===== src/rtl/pc_fetch_unit.sv =====
// pc_fetch_unit: architectural PC register and instruction-fetch sequencer.
// Holds the PC, fetches the word at PC from instruction memory, presents it
// to decode with a valid flag, and traps misaligned branch/jump targets.
//
// Instruction-memory handshake: ImemReq is a registered request that stays
// high until the cycle in which ImemAck=1 is sampled on a rising edge. The
// word on ImemRdata is captured on that same edge. ImemAck while ImemReq=0
// has no effect. An open request is never withdrawn except by reset.
module pc_fetch_unit #(
  parameter int unsigned          DATA_WIDTH = 32,
  parameter logic [DATA_WIDTH-1:0] RESET_PC  = 32'h0000_0000
) (
  input  logic                  Clk,
  input  logic                  Rstn,
  input  logic [DATA_WIDTH-1:0] NewPc,
  input  logic                  Advance,
  input  logic                  Stall,
  output logic                  ImemReq,
  output logic [DATA_WIDTH-1:0] ImemAddr,
  input  logic                  ImemAck,
  input  logic [DATA_WIDTH-1:0] ImemRdata,
  output logic [DATA_WIDTH-1:0] Pc,
  output logic [DATA_WIDTH-1:0] Instr,
  output logic                  InstrValid,
  output logic                  MisalignFault,
  output logic [1:0]            dbg_state
);

  typedef enum logic [1:0] {
    S_IDLE  = 2'd0,
    S_REQ   = 2'd1,
    S_VALID = 2'd2,
    S_FAULT = 2'd3
  } state_t;

  // Word-aligned reset PC; the low two bits of RESET_PC are ignored.
  localparam logic [DATA_WIDTH-1:0] RESET_PC_ALIGNED = {RESET_PC[DATA_WIDTH-1:2], 2'b00};
  // Instruction presented before the first fetch completes (addi x0,x0,0).
  localparam logic [DATA_WIDTH-1:0] NOP_INSTR = DATA_WIDTH'(32'h0000_0013);

  state_t state;

  // The fetch address is the PC itself; no separate address register.
  assign ImemAddr  = Pc;
  assign dbg_state = state;

  // Sequencer: all state and registered outputs are updated together here.
  always_ff @(posedge Clk or negedge Rstn) begin
    if (!Rstn) begin
      state         <= S_IDLE;
      Pc            <= RESET_PC_ALIGNED;
      Instr         <= NOP_INSTR;
      InstrValid    <= 1'b0;
      ImemReq       <= 1'b0;
      MisalignFault <= 1'b0;
    end else begin
      case (state)
        // First cycle after reset: open the fetch at the reset PC.
        S_IDLE: begin
          state   <= S_REQ;
          ImemReq <= 1'b1;
        end

        // Waiting for memory. Stall and Advance do not affect an open request.
        S_REQ: begin
          if (ImemAck) begin
            Instr      <= ImemRdata;
            InstrValid <= 1'b1;
            ImemReq    <= 1'b0;
            state      <= S_VALID;
          end
        end

        // Instruction held for decode until the core retires it.
        S_VALID: begin
          if (Advance && !Stall) begin
            InstrValid <= 1'b0;
            if (NewPc[1:0] == 2'b00) begin
              // NewPc is taken verbatim; PC+4/target math lives upstream.
              Pc      <= NewPc;
              ImemReq <= 1'b1;
              state   <= S_REQ;
            end else begin
              // Misaligned target: keep the last good PC and stop fetching.
              MisalignFault <= 1'b1;
              state         <= S_FAULT;
            end
          end
        end

        // Terminal until reset; outputs simply hold.
        S_FAULT: begin
          ImemReq    <= 1'b0;
          InstrValid <= 1'b0;
        end

        default: begin
          state <= S_FAULT;
        end
      endcase
    end
  end

endmodule


===== config.mk =====
export PLATFORM = ihp-sg13g2
export DESIGN_NAME = pc_fetch_unit
export DESIGN_NICKNAME = d
export VERILOG_FILES = /design/src/rtl/pc_fetch_unit.sv
export SDC_FILE = /design/constraint.sdc
export NUM_CORES = 1
export LEC_CHECK = 0
export ABC_AREA = 1
export BUFFER_PORTS_ARGS = -buffer_cell sg13g2_buf_4
export CORE_UTILIZATION = 47
export CTS_CLUSTER_SIZE = 8
export DETAILED_ROUTE_END_ITERATION = 16
export PLACE_DENSITY_LB_ADDON = 0.08
export SLEW_MARGIN = 20
export SYNTH_ARGS = -nofsm -noshare
export SYNTH_HDL_FRONTEND = slang
export SYNTH_SLANG_ARGS = --single-unit

===== constraint.sdc =====
create_clock -name Clk -period 1.1 [get_ports Clk]
set_input_delay 0.055 -clock Clk [delete_from_list [all_inputs] [get_ports Clk]]
set_output_delay 0.055 -clock Clk [all_outputs]
set_load 0.01 [all_outputs]

### Yosys cells after proc, flatten, opt, wreduce, memory -nomap -nowiden

Cells that the tools add are included.
Widths: inputs -> output; s select.

| operators by class | value |
|---|---|
| multiplexer cells | 11 |
| bitwise operators | 1 |
| reductions and logical operators | 12 |
| equal/unequal tests | 6 |

Operators by type and width:

| operator | count |
|---|---|
| $reduce_and 3->1 | 5 |
| $mux 2 | 3 |
| $ne 2x2->1 const B | 3 |
| $pmux 2 s3 | 1 |
| $reduce_bool 3->1 | 2 |
| $mux 1 | 5 |
| $eq 2x2->1 const B | 2 |
| $logic_not 2->1 | 2 |
| $pmux 1 s4 | 1 |
| $pmux 1 s3 | 1 |
| $eq 2x1->1 const B | 1 |
| $reduce_and 2->1 | 1 |
| $logic_and 1x1->1 | 1 |
| $logic_not 1->1 | 1 |
| $not 1->1 | 1 |

| storage, ports and cells | value |
|---|---|
| word-level logic and storage cells | 36 |
| register bits after elaboration | 69 |
| output and inout bits | 101 |

### Logic depth before layout (Yosys ltp)

Gate-level depths: netlist (run 1).

| logic depth | value |
|---|---|
| word-level depth | 4 |
| depth in mapped cells | 8 |

### Worst setup path after synthesis (run 1)

OpenSTA, ideal clock, no wires.

| path | value |
|---|---|
| path type | flip-flop to flip-flop |
| start point | register state[0], in the netlist dbg_state[0] |
| end point | register Instr[10] |
| path slack | 277 ps |
| setup time | 118 ps |
| period minus slack after synthesis | 823 ps |
| arrival | 705 ps |
| buffers on the path | 2 |
| stages on the path, launching flop included | 7 |
| path through | dfrbpq_1 > inv_4 > nor2_2 > nand2_2 > buf_8 > buf_16 > mux2_1 |

| between the ends | value |
|---|---|
| cells in the longest elaborated chain, start to end | 2 |

RTL lines:

| item | line | text |
|---|---|---|
| from (decl) | 41 | `state_t state;` |
| from (signal assigned) | 50 | `state <= S_IDLE;` |
| from (signal assigned) | 60 | `state <= S_REQ;` |
| from (signal assigned) | 70 | `state <= S_VALID;` |
| $eq 2x1->1 | 57 | `case (state)` |
| $reduce_and 2->1 (no line) | -- |  |
| to (signal assigned) | 67 | `Instr <= ImemRdata;` |
| to (decl) | 23 | `output logic [DATA_WIDTH-1:0] Instr,` |

No other way between the ends.
A chain may end at the register's enable or synchronous reset.

### Worst setup path after layout (run 1)

| path | value |
|---|---|
| start point | register state[0], in the netlist dbg_state[0] |
| end point | register Pc[18], in the netlist ImemAddr[18] |

| between the ends | value |
|---|---|
| cells in the longest elaborated chain, start to end | 2 |

RTL lines:

| item | line | text |
|---|---|---|
| $eq 2x2->1 | 57 |  |
| $reduce_and 3->1 (no line) | -- |  |
| to (signal assigned) | 80 | `Pc <= NewPc;` |
| to (decl) | 22 | `output logic [DATA_WIDTH-1:0] Pc,` |

No other way between the ends.

==> impl_results.rst, run 1 <==
.. list-table::
   :header-rows: 1

   * - Metric
     - Value
   * - CP peak stage delay
     - 0.21 ns
   * - Worst vdd ir
     - 8.82 mV
   * - Pins over their fanout limit
     - 1
   * - Maximum fanout along the worst path
     - 8
   * - Combined global-route utilization of all metal layers
     - 9.11%
   * - Count of mapped cells out of synthesis
     - 278
   * - Power density normalized to cell area
     - 1170 nW/um2
   * - Max stage delay cell, worst path
     - sg13g2_dfrbpq_2
   * - Vias in the first global route
     - 2,721
   * - Cells traversed along the worst timing path
     - inv_4 > nand2_2 > nor2_2 > nand2_2 > buf_4 > buf_2 > buf_2 > o21ai_1
   * - Setup TNS
     - 0 ns
   * - Xor/xnor cell area share of the yosys netlist
     - 0%
   * - Effective utilization at floorplan
     - 48.6%
   * - Post-synthesis instance area
     - 5550 um2
   * - Distinct cell type count of the synthesized netlist
     - 17
   * - Area share of and/or/nand/nor cells after synthesis
     - 8.69%
   * - Global placement routability congestion
     - 0.533
   * - Length of routed Metal3 wiring
     - 5640 um
   * - Vias
     - 2,496
   * - Area of the die
     - 20,600 um2
   * - CP Class
     - reg -> reg
   * - X dimension of the die
     - 144 um
   * - Final non-filler cell total
     - 528
   * - Internal power
     - 8190 uW
   * - Wire length of the first global-routing pass
     - 20,100 um
   * - Crit share post-route
     - 92.2%
   * - Relative slew margins
     - 91.2%
   * - Buffers from clock root to sink, at most
     - 2
   * - Yosys top cell by area
     - sg13g2_dfrbpq_1
   * - Largest net degree at the start of global routing
     - 17
   * - Arrival time at the worst endpoint
     - 1.20 ns
   * - Detailed-routing wirelength on Metal2
     - 8010 um
   * - Avg Vias per Cell
     - 4.73
   * - CP top delay family
     - buffers and inverters
   * - Drt pass-1 iters
     - 4
   * - Mux cell area share after synthesis
     - 9.48%
   * - Post-synthesis sequential element count
     - 69
   * - Drt total wl
     - 13,700 um
   * - Max-slew violation count
     - 0
   * - Area growth from synthesis to layout
     - 64.8%
   * - Number of cell rows
     - 28
   * - Root buffer cell
     - sg13g2_buf_4
   * - Switching part of the total power
     - 23.2%
   * - Overall die height
     - 144 um
   * - Worst Max-Slew Pin Slew
     - 0.221 ns
   * - ANT cells
     - 0
   * - Fraction of the mapped netlist area in compound gates
     - 5.62%
   * - Reg2Reg Depth
     - 8
   * - Post-Syn Area per Cell
     - 20.0 um2
   * - Kind of end point of the critical path
     - register
   * - Dominant combinational cell family by area after synthesis
     - buffers and inverters
   * - Wire length per cell
     - 25.9 um
   * - Portion of synthesized cell area occupied by the leading cell type
     - 60.9%
   * - Maximum clock rate
     - 986 MHz
   * - Placed Area
     - 7650 um2
   * - HPWL Detailed
     - 10,100 um
   * - Final setup violation count
     - 0
   * - Required time of the critical path
     - 1.29 ns
   * - Min setup slack post-route
     - 0.0861 ns
   * - Proportion of power drawn by flip-flops and latches
     - 51.0%
   * - Hold WC Path Type
     - in -> reg
   * - Number of nets with antenna violations after routing
     - 0
   * - Number of antenna violations at the first check in global routing
     - 0
   * - CP startpoint kind
     - register
   * - Clock tree from TritonCTS
     - done
   * - TritonCTS sink count
     - 69
   * - Syn_nets
     - 347
   * - Critical path depth in cells
     - 8
   * - Nets@finish
     - 588
   * - Setup Skew
     - 0.00236 ns
   * - Leak pwr
     - 0.256 uW
   * - Metal4 WL post-DR
     - 39 um
   * - Portion of the post-synthesis area used by sequential elements
     - 60.9%
   * - Most instantiated flip-flop cell in the synthesis netlist
     - sg13g2_dfrbpq_1
   * - Remaining design rule violation count
     - 0
   * - Inst Count DP
     - 436
   * - Port buffer count
     - 169
   * - Core Area
     - 11,400 um2
   * - Setup slack at placement
     - 0.0522 ns
   * - Top cells by instance count after synthesis
     - 69 x sg13g2_dfrbpq_1, 43 x sg13g2_nand2_1, 40 x sg13g2_inv_1
   * - Total CTS buffers
     - 17
   * - Area used by sequential logic in the layout
     - 3380 um2
   * - Util after Layout
     - 80.0%
   * - Final period demand of the worst path
     - 1.01 ns
   * - I/O pin total
     - 170
   * - Maximum level of the CTS H-tree
     - 4
   * - Count of cells along the worst hold path
     - 4
   * - Multi-input gate area
     - 1320 um2
   * - Logic pwr share
     - 32.1%
   * - Global-route congestion overflow total
     - 0
   * - FILL cells
     - 394
   * - Summed area of non-filler cells in the final layout
     - 9150 um2
   * - Fraction of final layout cells sized beyond drive strength 1
     - 38.6%
   * - RSZ-0062 raised after global routing
     - no
   * - Max Cap Viol
     - 0
   * - Leading cell type by number of instances after synthesis
     - sg13g2_dfrbpq_1
   * - Post-CTS setup repair buffer count
     - 0
   * - Tap cell count
     - 0
   * - Final Hold Viols
     - 0
   * - Latest clock arrival within the worst-skew pair
     - 0.33 ns
   * - Largest cells by area after synthesis
     - sg13g2_dfrbpq_1 61%, sg13g2_mux2_1 9.5%, sg13g2_nand2_1 5.6%
   * - Power dissipated by switching net loads
     - 2470 uW
   * - Buf+Inv Stages, Crit Path
     - 4
   * - Clk pwr share
     - 16.9%
   * - Worst-path clk slew
     - 0.03 ns
   * - Run status
     - finished, violations left
   * - Violated checks
     - max-fanout violations
   * - Violation count after the first detailed-routing iteration
     - 137
   * - Synth Warn #
     - 1
area by class of cell:
| class | count | area share, % |
|---|---|---|
| Timing Repair Buffer | 265 | 41.1 |
| Clock inverter | 11 | 0.654 |
| Inverter | 41 | 2.50 |
| Multi-Input combinational cell | 125 | 14.4 |
| Clock buffer | 17 | 4.28 |
| Sequential cell | 69 | 37.0 |
cell families after synthesis:
| kind of cell | Yosys count |
|---|---|
| simple gates | 62 |
| mux | 29 |
| buf+inv | 84 |
| compound gates | 34 |
| flops | 69 |
per-stage QoR:
stage	total power (uW)	hold WS, ns
2_1_floorplan	6680	0.136
3_3_place_gp	8630	0.209
3_5_place_dp	8720	0.210
4_1_cts	10700	0.00530
5_1_grt	11200	0.0108
6_report	10700	0.0147
placed cells by master, fill, tap and decap left out, drive strengths merged:
cell type | synthesis | routed
a21o | 1 | 1
and2 | 1 | 1
buf | 43 | 218
dfrbpq | 69 | 69
dlygate4sd3 | 0 | 64
inv | 41 | 52
mux2 | 29 | 29
nand2 | 46 | 46
nand3 | 3 | 3
nor2 | 8 | 8
nor2b | 2 | 2
nor3 | 2 | 2
o21ai | 33 | 33
power groups by stage:
stage / logic, uW / clock network, uW / registers (uW)
3_3_place_gp: 3210 / 0 / 5430
6_report: 3420 / 1810 / 5440
5_1_grt: 3690 / 1950 / 5550
3_5_place_dp: 3290 / 0 / 5440
2_1_floorplan: 1190 / 0 / 5490
4_1_cts: 3440 / 1830 / 5430
final timing paths:
kind,from,endpoint,slack (ns)
setup / recovery,dbg_state[0]$_DFFE_PN0P_,ImemAddr[18]$_DFFE_PN0P_,0.09
hold / removal,Advance,MisalignFault$_DFFE_PN0P_,0.01
setup reg to reg,dbg_state[0]$_DFFE_PN0P_,ImemAddr[18]$_DFFE_PN0P_,0.09
hold reg to reg,MisalignFault$_DFFE_PN0P_,MisalignFault$_DFFE_PN0P_,0.28
max in group asynchronous,Rstn,Instr[9]$_DFFE_PN0P_,0.32
min in group asynchronous,Rstn,ImemAddr[12]$_DFFE_PN0P_,0.31
repair_timing:
item	CTS	global route
endpoints found under the setup margin	0	7
gates resized for setup	0	3
hold endpoints to repair	65	0
hold buffers	64	0
sequential cells by signal, summed over array words and instances (netlist names):
name	flops
Instr	32
InstrValid	1
ImemReq	1
ImemAddr	32
dbg_state	2
MisalignFault	1
layer usage:
metal	vias up	GRT usage [%]	part of all wire [%]
Metal5	-	0	0
Metal4	0	0	0.28
Metal3	11	13.2	41
Metal2	1096	24.6	59
Metal1	1389	-	-
tightest hold or removal path, stage by stage:
cell and delay (ns):
sg13g2_buf_4 0.06, sg13g2_nand2_1 0.05, sg13g2_nor2_2 0.04, sg13g2_a21o_1 0.10
Note: power is estimated with default switching activity, not from simulation.
==> run 2: changes to the inputs <==
CORE_UTILIZATION = 42   (was 47)
clock period = 0.9 ns   (was 1.1 ns; I/O delays follow)
==> run 2 against run 1 <==
Effect of this change:
- worst hold slack gained 0.013 ns
- critical endpoint is now ImemAddr[29]$_DFFE_PN0P_
- worst setup slack got worse by 0.042 ns
- critical path type unchanged
- sequential cell count unchanged
- wire length is 4.8% lower
- the run still ends with max-fanout violations unresolved
- count of clock-buffer cells in the layout did not move
- clock skew up 0.0020 ns
==> impl_results.rst, run 2 (synthesis gave the netlist of run 1 again) <==
.. list-table::
   :header-rows: 1

   * - Metric
     - Value
   * - Wire length of the first global-routing pass
     - 19,400 um (-3.2%)
   * - HPWL Detailed
     - 10,000 um (-0.63%)
   * - ANT cells
     - 0 (unchanged)
   * - Startpoint of the worst register-to-register path
     - dbg_state[0]$_DFFE_PN0P_
   * - Final setup violation count
     - 0 (unchanged)
   * - Drt pass-1 iters
     - 4 (unchanged)
   * - Area used by sequential logic in the layout
     - 3380 um2 (unchanged)
   * - Crit path from
     - dbg_state[0]$_DFFE_PN0P_
   * - Arrival time at the worst endpoint
     - 1.06 ns (-0.14 ns)
   * - Global-route congestion overflow total
     - 0 (unchanged)
   * - Relative slew margins
     - 91.7% (+0.54 points)
   * - Number of nets with antenna violations after routing
     - 0 (unchanged)
   * - Area of the die
     - 22,500 um2 (+8.9%)
   * - Largest net degree at the start of global routing
     - 17 (unchanged)
   * - Final period demand of the worst path
     - 0.856 ns (-0.158 ns)
   * - Inst Count DP
     - 441 (+1.1%)
   * - CP Class
     - reg -> reg
   * - Pins over their fanout limit
     - 1 (unchanged)
   * - Worst Max-Slew Pin Slew
     - 0.207 ns (-0.0134 ns)
   * - Avg Vias per Cell
     - 4.68 (-1.0%)
   * - Leading cell type in the layout, fill and taps excluded
     - sg13g2_buf_4
   * - Cells traversed along the worst timing path
     - inv_4 > nand2_2 > nor2_2 > nand2_2 > buf_8 > buf_8 > o21ai_1
   * - RSZ-0062 raised after global routing
     - yes
   * - Maximum level of the CTS H-tree
     - 4 (unchanged)
   * - Core Area
     - 13,000 um2 (+13%)
   * - Violation count after the first detailed-routing iteration
     - 129 (-5.8%)
   * - Capturing instance or port of the critical path
     - ImemAddr[29]$_DFFE_PN0P_
   * - CP top delay family
     - buffers and inverters
   * - Hold WS
     - 0.0277 ns (+0.0130 ns)
   * - Multi-input gate area
     - 1320 um2 (unchanged)
   * - Count of cells along the worst hold path
     - 4 (unchanged)
   * - Fraction of final layout cells sized beyond drive strength 1
     - 39.7% (+1.0 points)
   * - Worst-path clk slew
     - 0.03 ns (about the same)
   * - Vias
     - 2,513 (+0.68%)
   * - Overall die height
     - 150 um (+4.4%)
   * - Max Cap Viol
     - 0 (unchanged)
   * - I/O pin total
     - 170 (unchanged)
   * - Setup Skew
     - 0.00438 ns (+0.00203 ns)
   * - Power density normalized to cell area
     - 1400 nW/um2 (+20%)
   * - Worst setup slack for register-to-register paths
     - 0.04 ns (-0.04 ns)
   * - Number of antenna violations at the first check in global routing
     - 0 (unchanged)
   * - X dimension of the die
     - 150 um (+4.4%)
   * - Maximum fanout along the worst path
     - 8 (unchanged)
   * - Most used cells in the layout excluding fill and tap cells
     - 176 x sg13g2_buf_4, 67 x sg13g2_dfrbpq_1, 65 x sg13g2_dlygate4sd3_1
   * - Setup TNS
     - 0 ns (unchanged)
   * - Clock tree from TritonCTS
     - done
   * - Max-slew violation count
     - 0 (unchanged)
   * - Max stage delay cell, worst path
     - sg13g2_dfrbpq_2
   * - Area growth from synthesis to layout
     - 68.7%
   * - Nets@finish
     - 597 (+1.5%)
   * - Hold WC Path Type
     - in -> reg
   * - TritonCTS sink count
     - 69 (unchanged)
   * - Remaining design rule violation count
     - 0 (unchanged)
   * - Kind of end point of the critical path
     - register
   * - Port buffer count
     - 169 (unchanged)
   * - CP peak stage delay
     - 0.19 ns (-0.02 ns)
   * - Buf+Inv Stages, Crit Path
     - 3 (-1)
   * - Final Hold Viols
     - 0 (unchanged)
   * - Latest clock arrival within the worst-skew pair
     - 0.34 ns (about the same)
   * - Reg-to-Reg End
     - ImemAddr[29]$_DFFE_PN0P_
   * - Vias in the first global route
     - 2,706 (-0.55%)
   * - Global placement routability congestion
     - 0.544 (+2.1%)
   * - FILL cells
     - 562 (+43%)
   * - Effective utilization at floorplan
     - 42.9% (-5.7 points)
   * - Tap cell count
     - 0 (unchanged)
   * - Crit share post-route
     - 95.1% (+2.9 points)
   * - Leak pwr
     - 0.329 uW (+29%)
   * - Total CTS buffers
     - 17 (unchanged)
   * - Worst vdd ir
     - 24.9 mV (+180%)
   * - Violated checks
     - max-fanout violations
   * - Final non-filler cell total
     - 537 (+1.7%)
   * - Required time of the critical path
     - 1.11 ns (-0.18 ns)
   * - Wire length per cell
     - 24.3 um (-6.4%)
   * - Number of cell rows
     - 30 (+7.1%)
   * - CP startpoint kind
     - register
   * - Root buffer cell
     - sg13g2_buf_4
   * - Reg2Reg Depth
     - 7 (-1)
   * - Critical path depth in cells
     - 7 (-1)
   * - Run status
     - finished, violations left
   * - Maximum clock rate
     - 1170 MHz (+18%)
   * - Buffers from clock root to sink, at most
     - 2 (unchanged)
   * - Drt total wl
     - 13,000 um (-4.8%)
   * - Combined global-route utilization of all metal layers
     - 8.10% (-1.0 points)
## run 2: cell count changes in the layout (fill, tap and decap cells not counted)
cell / previous run / this run
sg13g2_dlygate4sd3_1: 64 / 65
sg13g2_buf_8: 16 / 21
sg13g2_buf_1: 22 / 21
sg13g2_buf_4: 173 / 176
sg13g2_buf_16: 0 / 1
## run 2: final cells by class
type	instances	share of cell area [%]
flip-flops and latches	69	36.1
repair buffers	274	42.5
inverters	41	2.44
clock inverters	11	0.639
multi-input cells	125	14.1
clock buffers	17	4.18
## run 2: how the worst min path moves through the flow
stage / start / endpoint / slack (ns)
2_1_floorplan: ImemRdata[0] / Instr[0]$_DFFE_PN1P_ / 0.13
3_3_place_gp: ImemRdata[1] / Instr[1]$_DFFE_PN1P_ / 0.20
3_5_place_dp: ImemRdata[0] / Instr[0]$_DFFE_PN1P_ / 0.21
4_1_cts: NewPc[1] / MisalignFault$_DFFE_PN0P_ / 0.02
5_1_grt: NewPc[1] / MisalignFault$_DFFE_PN0P_ / 0.01
6_report: NewPc[1] / MisalignFault$_DFFE_PN0P_ / 0.03
## run 2: layer usage
metal | up-vias | global-route usage (%) | wire length [um]
Metal1 | 1409 | - | -
Metal2 | 1090 | 22.0 | 7640
Metal3 | 14 | 11.6 | 5340
Metal4 | 0 | 0 | 51
Metal5 | - | 0 | 0
## run 2: power by group
group / internal [uW] / total [uW] / switching (uW)
sequential: 6000 / 6610 / 602
combinational: 2690 / 4220 / 1530
clock: 1380 / 2250 / 874
total: 10100 / 13100 / 3010
## run 2: per-stage QoR
| step | util [%] | total power, uW | instance area [um2] | setup WS [ns] |
|---|---|---|---|---|
| final | 72.3 | 13100 | 9370 | 0.0442 |
| after global routing | 72.3 | 13800 | 9370 | -0.0370 |
| after CTS | 71.3 | 13200 | 9240 | 0.00657 |
| after detailed placement | 59.7 | 10700 | 7730 | 0.0122 |
| after global placement | 59.7 | 10600 | 7730 | 0.0427 |
| after floorplan | - | 8170 | 5550 | 0.0772 |
## run 2: worst min-delay path: stages
cell	delay (ns)
sg13g2_buf_4	0.06
sg13g2_nor2_1	0.05
sg13g2_inv_1	0.05
sg13g2_a21o_1	0.10
## run 2: repair_timing
| item | CTS | global route |
|---|---|---|
| hold buffers | 65 | 0 |
| endpoints found under the hold margin | 65 | 0 |
| setup endpoints to repair | 0 | 58 |
| setup buffers | 0 | 3 |
| resized for setup | 0 | 13 |
